===== src/rtl/pipe_skid_if.sv =====
// Valid/ready bus between a pipeline stage and its neighbours; the stage takes the slave view.
// Both sides of the handshake are included so one interface instance covers a whole stage.
interface pipe_skid_if #(
    parameter int DATA_W = 128,
    parameter int CTRL_W = 8
);
    logic              i_valid;
    logic              o_ready;
    logic [DATA_W-1:0] i_data;
    logic [CTRL_W-1:0] i_ctrl;
    logic              o_valid;
    logic              i_ready;
    logic [DATA_W-1:0] o_data;
    logic [CTRL_W-1:0] o_ctrl;

    modport master (
        output i_valid, i_data, i_ctrl, i_ready,
        input  o_ready, o_valid, o_data, o_ctrl
    );

    modport slave (
        input  i_valid, i_data, i_ctrl, i_ready,
        output o_ready, o_valid, o_data, o_ctrl
    );
endinterface


===== src/rtl/pipe_skid_stage.sv =====
// Elastic pipeline stage register with 2-entry skid buffer, flush and bubble counter.
// Latency: 1 cycle from accept to o_valid/o_data.
// Backpressure: absorbs one entry after i_ready drops; o_ready is a flop, no i_ready->o_ready path.
module pipe_skid_stage #(
    parameter int DATA_W    = 128,
    parameter int CTRL_W    = 8,
    parameter int CNT_W     = 16,
    parameter bit KILL_CTRL = 1'b1
) (
    input  logic             i_clk,
    input  logic             i_rst_n,
    input  logic             i_flush,
    pipe_skid_if.slave       bus,
    output logic [CNT_W-1:0] o_bubble_cnt
);

    // Encoding chosen so bit 0 is the main valid bit and bit 1 the skid valid bit.
    typedef enum logic [1:0] {
        S_EMPTY = 2'b00,
        S_ONE   = 2'b01,
        S_FULL  = 2'b11
    } state_t;

    state_t            state_q;
    state_t            state_d;
    logic [DATA_W-1:0] main_dat_q;
    logic [DATA_W-1:0] skid_dat_q;
    logic [CTRL_W-1:0] main_ctrl_q;
    logic [CTRL_W-1:0] skid_ctrl_q;
    logic [CNT_W-1:0]  bubble_cnt_q;

    logic main_vld;
    logic skid_vld;
    logic accept;
    logic drain;
    logic main_ld_in;
    logic main_ld_skid;
    logic skid_ld;

    assign main_vld = state_q[0];
    assign skid_vld = state_q[1];
    assign accept   = bus.i_valid & ~skid_vld;
    assign drain    = main_vld & bus.i_ready;

    always_ff @(posedge i_clk) begin
        if (!i_rst_n) begin
            state_q <= S_EMPTY;
        end else begin
            state_q <= state_d;
        end
    end

    always_comb begin
        state_d      = state_q;
        main_ld_in   = 1'b0;
        main_ld_skid = 1'b0;
        skid_ld      = 1'b0;
        case (state_q)
            S_EMPTY: begin
                if (accept) begin
                    state_d    = S_ONE;
                    main_ld_in = 1'b1;
                end
            end
            S_ONE: begin
                if (accept && drain) begin
                    main_ld_in = 1'b1;
                end else if (accept) begin
                    state_d = S_FULL;
                    skid_ld = 1'b1;
                end else if (drain) begin
                    state_d = S_EMPTY;
                end
            end
            S_FULL: begin
                if (drain) begin
                    state_d      = S_ONE;
                    main_ld_skid = 1'b1;
                end
            end
            default: state_d = S_EMPTY;
        endcase
        // Flush discards everything, including whatever is offered this cycle.
        if (i_flush) begin
            state_d      = S_EMPTY;
            main_ld_in   = 1'b0;
            main_ld_skid = 1'b0;
            skid_ld      = 1'b0;
        end
    end

    always_comb begin
        bus.o_valid = main_vld;
        bus.o_ready = ~skid_vld;
        bus.o_data  = main_dat_q;
        bus.o_ctrl  = KILL_CTRL ? (main_ctrl_q & {CTRL_W{main_vld}}) : main_ctrl_q;
    end

    // Payload registers hold through drain and flush; only loads or reset change them.
    always_ff @(posedge i_clk) begin
        if (!i_rst_n) begin
            main_dat_q  <= '0;
            main_ctrl_q <= '0;
            skid_dat_q  <= '0;
            skid_ctrl_q <= '0;
        end else begin
            if (main_ld_in) begin
                main_dat_q  <= bus.i_data;
                main_ctrl_q <= bus.i_ctrl;
            end else if (main_ld_skid) begin
                main_dat_q  <= skid_dat_q;
                main_ctrl_q <= skid_ctrl_q;
            end
            if (skid_ld) begin
                skid_dat_q  <= bus.i_data;
                skid_ctrl_q <= bus.i_ctrl;
            end
        end
    end

    always_ff @(posedge i_clk) begin
        if (!i_rst_n) begin
            bubble_cnt_q <= '0;
        end else if (!main_vld && (bubble_cnt_q != {CNT_W{1'b1}})) begin
            bubble_cnt_q <= bubble_cnt_q + CNT_W'(1);
        end
    end

    assign o_bubble_cnt = bubble_cnt_q;

endmodule


===== src/flat_wrapper.sv =====
// flat-port wrapper written by rule: the top's interface ports become plain ports
module pipe_skid_stage_flat 
#(
    parameter int DATA_W    = 128,
    parameter int CTRL_W    = 8,
    parameter int CNT_W     = 16,
    parameter bit KILL_CTRL = 1'b1
)
  (i_clk, i_rst_n, i_flush, o_bubble_cnt, bus_i_valid, bus_i_data, bus_i_ctrl, bus_i_ready, bus_o_ready, bus_o_valid, bus_o_data, bus_o_ctrl);
  pipe_skid_if #(.DATA_W(DATA_W), .CTRL_W(CTRL_W)) bus_i ();
  input  logic i_clk;
  input  logic i_rst_n;
  input  logic i_flush;
  output logic [CNT_W-1:0] o_bubble_cnt;
  input wire logic [$bits(bus_i.i_valid)-1:0] bus_i_valid;
  input wire logic [$bits(bus_i.i_data)-1:0] bus_i_data;
  input wire logic [$bits(bus_i.i_ctrl)-1:0] bus_i_ctrl;
  input wire logic [$bits(bus_i.i_ready)-1:0] bus_i_ready;
  output wire logic [$bits(bus_i.o_ready)-1:0] bus_o_ready;
  output wire logic [$bits(bus_i.o_valid)-1:0] bus_o_valid;
  output wire logic [$bits(bus_i.o_data)-1:0] bus_o_data;
  output wire logic [$bits(bus_i.o_ctrl)-1:0] bus_o_ctrl;
  assign bus_i.i_valid = bus_i_valid;
  assign bus_i.i_data = bus_i_data;
  assign bus_i.i_ctrl = bus_i_ctrl;
  assign bus_i.i_ready = bus_i_ready;
  assign bus_o_ready = bus_i.o_ready;
  assign bus_o_valid = bus_i.o_valid;
  assign bus_o_data = bus_i.o_data;
  assign bus_o_ctrl = bus_i.o_ctrl;
  pipe_skid_stage #(.DATA_W(DATA_W), .CTRL_W(CTRL_W), .CNT_W(CNT_W), .KILL_CTRL(KILL_CTRL)) u_core (.i_clk(i_clk), .i_rst_n(i_rst_n), .i_flush(i_flush), .bus(bus_i), .o_bubble_cnt(o_bubble_cnt));
endmodule

===== config.mk =====
export PLATFORM = ihp-sg13g2
export DESIGN_NAME = pipe_skid_stage_flat
export DESIGN_NICKNAME = d
export VERILOG_FILES = /design/src/rtl/pipe_skid_if.sv /design/src/rtl/pipe_skid_stage.sv /design/src/flat_wrapper.sv
export SDC_FILE = /design/constraint.sdc
export NUM_CORES = 1
export LEC_CHECK = 0
export BUFFER_PORTS_ARGS = -buffer_cell sg13g2_buf_2
export CAP_MARGIN = 0
export CORE_UTILIZATION = 59
export DETAILED_ROUTE_END_ITERATION = 8
export PLACE_DENSITY = 0.86
export SLEW_MARGIN = 25
export SYNTH_ARGS = -nofsm -noshare
export SYNTH_HDL_FRONTEND = slang
export SYNTH_SLANG_ARGS = --single-unit

===== constraint.sdc =====
create_clock -name i_clk -period 2.06 [get_ports i_clk]
set_clock_uncertainty 0.05 [all_clocks]
set_input_delay 0.206 -clock i_clk [delete_from_list [all_inputs] [get_ports i_clk]]
set_output_delay 0.206 -clock i_clk [all_outputs]
set_load 0.02 [all_outputs]

==> results of run 1 <==
==> critical path: stages <==
cell and delay [ps]:
dlygate4sd3_1 370, buf_2 100, inv_1 70, or3_1 280, buf_1 230, buf_1 160, buf_1 180, nand3_1 160
a21oi_1 120
==> what timing repair did <==
item                       in CTS  in global routing
setup endpoints to repair       0                  0
hold endpoints to repair        1                  0
resized for setup               0                  0
hold buffers                    1                  0
setup buffers                   0                  0
==> cell usage in the layout, fill, tap and decap left out, drive strengths merged <==
cell	n
nor3	19
nand3b	2
tiehi	290
buf	551
or3	3
nand3	138
nand2b	139
a22oi	136
inv	9
o21ai	9
a21oi	282
dfrbpq	290
and4	1
dlygate4sd3	1
and3	2
or2	1
nand2	143
and2	11
nor4	3
a221oi	1
mux2	1
nor2b	6
nand4	4
nor2	7
==> metal layers <==
metal / vias to the layer above / GRT usage / routed length [um]
Metal5: - / 0 / 4
Metal4: 2 / 0.00559 / 2780
Metal3: 448 / 0.186 / 22600
Metal2: 5644 / 0.334 / 29500
Metal1: 6088 / - / -
==> per-stage QoR <==
| step | total power [mW] | instances | instance area [sq um] | hold slack (ps) |
|---|---|---|---|---|
| 2_1_floorplan | 8.25 | 1627 | 25700 | 215 |
| 3_3_place_gp | 8.56 | 1998 | 28900 | 238 |
| 3_5_place_dp | 8.58 | 1998 | 28900 | 237 |
| 4_1_cts | 13.4 | 2049 | 31000 | 9.02 |
| 5_1_grt | 13.7 | 2049 | 31000 | 0.707 |
| 6_report | 13.4 | 2049 | 31000 | 30.5 |
==> kinds of logic after synthesis <==
family                 synth area share
buffers and inverters            0.0481
multiplexers                   0.000768
other                          0.000307
AND/OR/NAND/NOR                   0.175
flip-flops                        0.601
AO/OA/AOI/OAI                     0.175
==> path summary, 6_finish.rpt <==
check                            to  slack (ps)  depth (start not counted)
min reg2reg  u_core.o_bubble_cnt[4]         240                          1
max           u_core.bus.o_data[61]         310                          9
max reg2reg   u_core.bus.o_data[61]         470                          7
min           u_core.skid_dat_q[35]          30                          3
==> registers in the layout, summed over array words and instances (netlist names) <==
name,cells
u_core.skid_dat_q,128
u_core.o_bubble_cnt,16
u_core.state_q,2
u_core.skid_ctrl_q,8
u_core.bus.o_data,128
u_core.main_ctrl_q,8
==> synth_stat cells <==
cell type / n / area [sq um]
dfrbpq_1: 290 / 14200
a21oi_1: 282 / 2560
nand2_1: 143 / 1040
nand2b_1: 138 / 1250
nand3_1: 138 / 1250
a22oi_1: 136 / 1480
buf_1: 90 / 653
buf_2: 30 / 272
nor3_1: 18 / 163
and2_1: 11 / 99.8
inv_1: 9 / 49.0
o21ai_1: 9 / 81.6
buf_4: 8 / 116
nor2_1: 7 / 50.8
nor2b_1: 6 / 54.4
nand4_1: 4 / 43.5
or3_1: 3 / 38.1
and3_1: 2 / 25.4
buf_8: 2 / 47.2
nand3b_1: 2 / 25.4
nor4_1: 2 / 21.8
a221oi_1: 1 / 14.5
and4_1: 1 / 14.5
mux2_1: 1 / 18.1
nand2b_2: 1 / 14.5
nor3_2: 1 / 16.3
nor4_2: 1 / 21.8
or2_1: 1 / 9.07
tiehi: 1 / 7.26
==> final cells by class <==
class / count / share of cell area
multi-input combinational: 908 / 0.267
timing repair buffer: 502 / 0.138
tie: 290 / 0.0679
inverter: 9 / 0.00158
sequential: 290 / 0.458
clock buffer: 50 / 0.0668
==> report_power, final <==
part	internal (mW)	total (mW)	switching (mW)
logic	0.248	0.677	0.429
registers	7.81	7.87	0.0580
clock network	3.20	4.84	1.64
total	11.3	13.4	2.13
==> flow_summary.yaml, run 1 <==
critical_path:
  cp-startpoint: "bus_i_ready"
  cp-end-kind: "flip-flop"
  crit_arrival_ps: 1870
  critPathLaunchType: "primary input"
  cp_max_fo: 7
  required_ps: 2180
  worstReg2RegStart: "u_core.state_q[0]"
  crit_type: "in -> reg"
yosys:
  syn-cell-area_sq_mm: 0.0236
  postSynthCellCount: 1338
  synth_warnings: 1
  avgSynthCellArea_sq_um: 17.7
  synth-seq-cells: 290
  yosys.cell_types.count: 29
  ys_seq_area_frac: 0.601
timing:
  slew-limit-headroom: 0.839
  setup_slack_ps: 309
  period_needed_ps: 1750
  rsz0062_at_grt: "no"
  max_freq_ghz: 0.571
  slew_viol_final: 0
  drv_fanout: 0
  tightest_slew_ps: 404
  setup_viol: 0
  hold_viol_final: 0
  post-route-period-util: 0.850
  fin_setup_tns_ps: 0
cts:
  cts_max_path_buffers: 3
  cts_tree: "built"
  clkSlewWorstSetupHoldPaths_ps: 20
  h-tree-depth: 3
  clk_latency_ps: 300
  cts.sinks: 290
  numCtsBuffers: 46
  cts-root-buf: "buf_8"
die:
  die_h_um: 235
  row_count: 52
  die_area_sq_mm: 0.0553
  coreArea_sq_mm: 0.0392
  start_util: 0.602
  die_width_um: 235
  ios: 295
  well_tap_count: 0
drt:
  routedWlPerCell_um: 26.8
  routed_wl_um: 54900
  dr.pass1.iters: 5
  viasPerCell: 5.95
  ant_nets: 0
  drt-initial-drc-count: 833
  drc: 0
  vias: 12182
hold_path:
  hold_path.startpoint: "bus_i_data[35]"
  hp-class: "in -> reg"
pwr:
  vdd_drop_max_mv: 13.2
  power.density_mw_per_mm2: 432
  p_leak_nw: 721
final_layout:
  regArea_sq_mm: 0.0142
  drive_gt1_frac: 0.180
  antenna_cells: 0
  fillerInstances: 1558
  syn2layout_area_growth_pct: 31.1
  final_net_count: 2188
  multi_input_area_sq_mm: 0.00829
  final_core_util: 0.790
run:
  max-cap-violations: 0
place:
  hpwl_um: 42400
  port_buffers: 294
  gp_congestion: 0.553
  post-place-ws_ps: 435
global_route:
  overflow: 0
  grt_antenna_before_repair: 0
  grt_max_degree: 9
  grt_pass1_wl_um: 83600
  grt.total_usage: 0.127
  grt_pass1_vias: 12008
run_status:
  status: "finished clean"
Note: power is estimated with default switching activity, not from simulation.
==> run 2, diff against run 1 <==
CORE_UTILIZATION = 55   (was 59)
PLACE_DENSITY = 0.81   (was 0.86)
clock period = 1.8 ns   (was 2.06 ns; I/O delays follow)
==> flow_summary.yaml, run 2 (synthesized netlist as in run 1, its figures left out) <==
run_status:
  status: "finished clean"
drt:
  top_layer: "Metal5"
  routedWlPerCell_um: 27.4
  ant_nets: 0
  dr_wl_metal3_um: 23700
  viasPerCell: 5.92
  drc: 0
  dr.pass1.iters: 4
  wl_metal4_um: 2520
  routed_wl_um: 58000
  vias: 12548
  wl_metal2_um: 31700
  drt-initial-drc-count: 838
final_layout:
  syn2layout_area_growth_pct: 36.1
  final_common_cell: "buf_2"
  final_cell_mix: "313 x buf_2, 290 x dfrbpq_1, 290 x tiehi, 282 x a21oi_1, 181 x buf_1"
  final_net_count: 2258
  antenna_cells: 0
  fillerInstances: 1716
  drive_gt1_frac: 0.177
  fin_area_sq_mm: 0.0322
  final_core_util: 0.762
critical_path:
  cp-end-kind: "flip-flop"
  cp_max_fo: 8
  required_ps: 1910
  crit_arrival_ps: 1710
  rr_worst_depth: 9
  critPathLaunchType: "primary input"
  crit_type: "in -> reg"
cts:
  clk_latency_ps: 300
  cts.sinks: 290
  cts_max_path_buffers: 3
  numCtsBuffers: 46
  cts_setup_buffers: 0
  clkSlewWorstSetupHoldPaths_ps: 30
  cts-root-buf: "buf_8"
  cts_tree: "built"
  h-tree-depth: 3
timing:
  post-route-period-util: 0.889
  setup_slack_ps: 200
  slew_viol_final: 0
  tightest_slew_ps: 407
  fin_setup_tns_ps: 0
  period_needed_ps: 1600
  slew-limit-headroom: 0.838
  max_freq_ghz: 0.625
  rsz0062_at_grt: "no"
  setup_viol: 0
  hold_viol_final: 0
  drv_fanout: 0
place:
  gp_congestion: 0.533
  hpwl_um: 43100
  place_area_sq_mm: 0.0290
  post-place-ws_ps: 218
  port_buffers: 294
global_route:
  grt_antenna_before_repair: 0
  grt_pass1_wl_um: 86600
  overflow: 0
  grt.total_usage: 0.125
  grt_pass1_vias: 12408
  grt_max_degree: 9
run:
  max-cap-violations: 0
die:
  start_util: 0.560
  well_tap_count: 0
  die_width_um: 242
  ios: 295
  die_area_sq_mm: 0.0587
  coreArea_sq_mm: 0.0422
  die_h_um: 242
  row_count: 54
pwr:
  power.density_mw_per_mm2: 481
  total_power_mw: 15.5
  p_leak_nw: 854
  vdd_drop_max_mv: 9.31
hold_path:
  hp-class: "in -> reg"
  whs_path_depth: 3
run 2: cell types whose count changed in the layout (fill, tap and decap cells not counted):
cell / before / now
buf_1: 185 / 181
buf_8: 13 / 14
dlygate4sd3_1: 1 / 69
buf_2: 312 / 313
buf_4: 0 / 4
run 2: per-stage QoR:
step | instances | hold WS (ps)
5_1_grt | 2119 | -8.66
6_report | 2119 | 15.5
3_5_place_dp | 2000 | 244
3_3_place_gp | 1996 | 238
2_1_floorplan | 1627 | 189
4_1_cts | 2111 | 0.0222
run 2: per-layer routing:
layer   vias up  GRT usage
Metal2     5897      0.328
Metal3      392      0.184
Metal4        9    0.00379
Metal5        -          0
Metal1     6250          -
run 2: final cells by class:
cell class,instances,area [sq um],area share
multi-input combinational,908,8290,0.258
timing repair buffer,572,5460,0.170
tie,290,2100,0.0654
sequential,290,14200,0.441
clock buffer,50,2070,0.0644
inverter,9,49.0,0.00152
run 2: worst max-delay path, stage by stage:
cell and delay, ps:
dlygate4sd3_1 380, buf_2 110, nor2b_1 90, or3_1 170, buf_8 130, buf_2 150
buf_2 110, buf_1 170, nand3_1 120, a21oi_1 100
run 2: worst paths after layout:
kind,start,to,slack (ps)
setup / recovery,bus_i_ready,u_core.bus.o_data[29],200
hold reg to reg,u_core.skid_dat_q[12],u_core.skid_dat_q[12],250
hold / removal,bus_i_data[42],u_core.skid_dat_q[42],20
setup reg to reg,u_core.state_q[1],u_core.skid_dat_q[112],220
run 2: power by group:
group	internal, mW	switching, mW
Sequential	8.94	0.0668
Clock	3.66	1.92
Combinational	0.369	0.516
Total	13.0	2.50
run 2: repair_timing:
item                      in CTS  in global routing
hold endpoints to repair      61                  8
hold buffers                  61                  8
gates resized for setup        0                  0
==> run 3, diff against run 2 <==
CORE_MARGIN = 30   (was not set)
CORE_UTILIZATION = 56   (was 55)
CTS_BUF_LIST = sg13g2_buf_4   (was not set)
PLACE_DENSITY = 0.83   (was 0.81)
==> flow_summary.yaml, run 3 (synthesized netlist as in run 1, its figures left out) <==
critical_path:
  critical_path_buf_inv_count: 3
  cp_common_cell: "buf_2"
  required_ps: 2000
  cp-startpoint: "u_core.state_q[1]"
  critPathLaunchType: "flip-flop"
  r2r_slack_ps: 200
  path_cells: "nand2b_1, nor3_1, buf_2, buf_1, buf_2, a22oi_1, a21oi_1"
  worstReg2RegStart: "u_core.state_q[1]"
  crit_type: "reg -> reg"
  crit_arrival_ps: 1800
  path_delay_family: "buffers and inverters"
  cp_slowest_cell: "nor3_1"
  max_stage_delay_ps: 230
  cp-end-kind: "flip-flop"
  cp_max_fo: 8
cts:
  cts.sinks: 290
  h-tree-depth: 3
  cts-root-buf: "buf_4"
  cts_tree: "built"
  cts_setup_buffers: 0
  clk_latency_ps: 410
  clkSlewWorstSetupHoldPaths_ps: 50
  numCtsBuffers: 60
  cts_max_path_buffers: 3
pwr:
  vdd_drop_max_mv: 8.12
  p_leak_nw: 815
  power.density_mw_per_mm2: 400
drt:
  ant_nets: 0
  wl_metal4_um: 4870
  viasPerCell: 5.99
  drc: 0
  routedWlPerCell_um: 29.4
  wl_metal2_um: 35000
  dr_wl_metal3_um: 25800
  dr.pass1.iters: 5
  vias: 13394
  routed_wl_um: 65800
  top_layer: "Metal5"
  drt-initial-drc-count: 1245
timing:
  tightest_slew_ps: 363
  fin_setup_tns_ps: 0
  max_freq_ghz: 0.625
  rsz0062_at_grt: "no"
  period_needed_ps: 1600
  slew_viol_final: 0
  setup_viol: 0
  hold_viol_final: 0
  setup_slack_ps: 201
  post-route-period-util: 0.888
  slew-limit-headroom: 0.855
  drv_fanout: 0
die:
  die_area_sq_mm: 0.0705
  row_count: 54
  start_util: 0.565
  die_width_um: 265
  well_tap_count: 0
  die_h_um: 265
  coreArea_sq_mm: 0.0418
  ios: 295
place:
  gp_congestion: 0.568
  dp.cells: 2005
  port_buffers: 294
  hpwl_um: 46800
  post-place-ws_ps: 277
final_layout:
  final_core_util: 0.775
  fin_cells: 2235
  antenna_cells: 0
  syn2layout_area_growth_pct: 37.1
  final_cell_mix: "309 x buf_2, 290 x dfrbpq_1, 290 x tiehi, 282 x a21oi_1, 191 x buf_1"
  drive_gt1_frac: 0.177
  final_common_cell: "buf_2"
  final_net_count: 2349
  fillerInstances: 1630
run_status:
  status: "finished clean"
run:
  max-cap-violations: 0
global_route:
  grt_antenna_before_repair: 0
  grt.total_usage: 0.119
  grt_max_degree: 9
  grt_pass1_vias: 13213
  overflow: 0
  grt_pass1_wl_um: 97100
hold_path:
  hp-class: "in -> reg"
  hold_path.startpoint: "i_rst_n"
-- run 3: cell count changes in the layout (fill, tap and decap cells not counted), sizes merged --
cell,delta
inv,+24
buf,+20
dlygate4sd3,+72
-- run 3: layer usage --
layer	global-route usage	up-vias
Metal5	0	-
Metal4	0.0131	2
Metal3	0.164	610
Metal2	0.319	6349
Metal1	-	6433
-- run 3: power by group --
group	total [mW]	internal, mW	switching [mW]
combinational	1.01	0.450	0.555
clock	3.00	1.38	1.62
sequential	8.95	8.89	0.0662
total	13.0	10.7	2.24
-- run 3: final timing paths --
| path | to | cells past startpoint |
|---|---|---|
| hold / removal | u_core.o_bubble_cnt[1] | 3 |
| setup reg to reg | u_core.bus.o_data[120] | 7 |
| hold reg to reg | u_core.bus.o_data[35] | 2 |
| setup / recovery | u_core.bus.o_data[120] | 7 |
-- run 3: final cells by class --
cell class                      count  area, sq um  share of cell area
Inverter                            9         49.0             0.00151
Sequential cell                   290        14200               0.438
Timing Repair Buffer              649         6670               0.206
Clock inverter                     24          156             0.00481
Tie cell                          290         2100              0.0649
Clock buffer                       65          943              0.0291
Multi-Input combinational cell    908         8290               0.256
-- run 3: repair_timing --
action / 4_1_cts / 5_1_grt
hold buffers: 141 / 0
hold endpoints to repair: 264 / 0
gates resized for setup: 0 / 0
-- run 3: metrics by stage --
stage / instance area, sq um / hold WS [ps] / total power [mW]
after floorplan: 25700 / 189 / 9.44
after global placement: 29000 / 238 / 9.81
after detailed placement: 29000 / 243 / 9.83
after CTS: 32400 / 52.1 / 12.9
after global routing: 32400 / 40.5 / 13.3
final: 32400 / 79.4 / 13.0
-- run 3: tightest hold or removal path, stage by stage --
cell and delay [ps]:
buf_2 100, and2_1 90, mux2_1 110
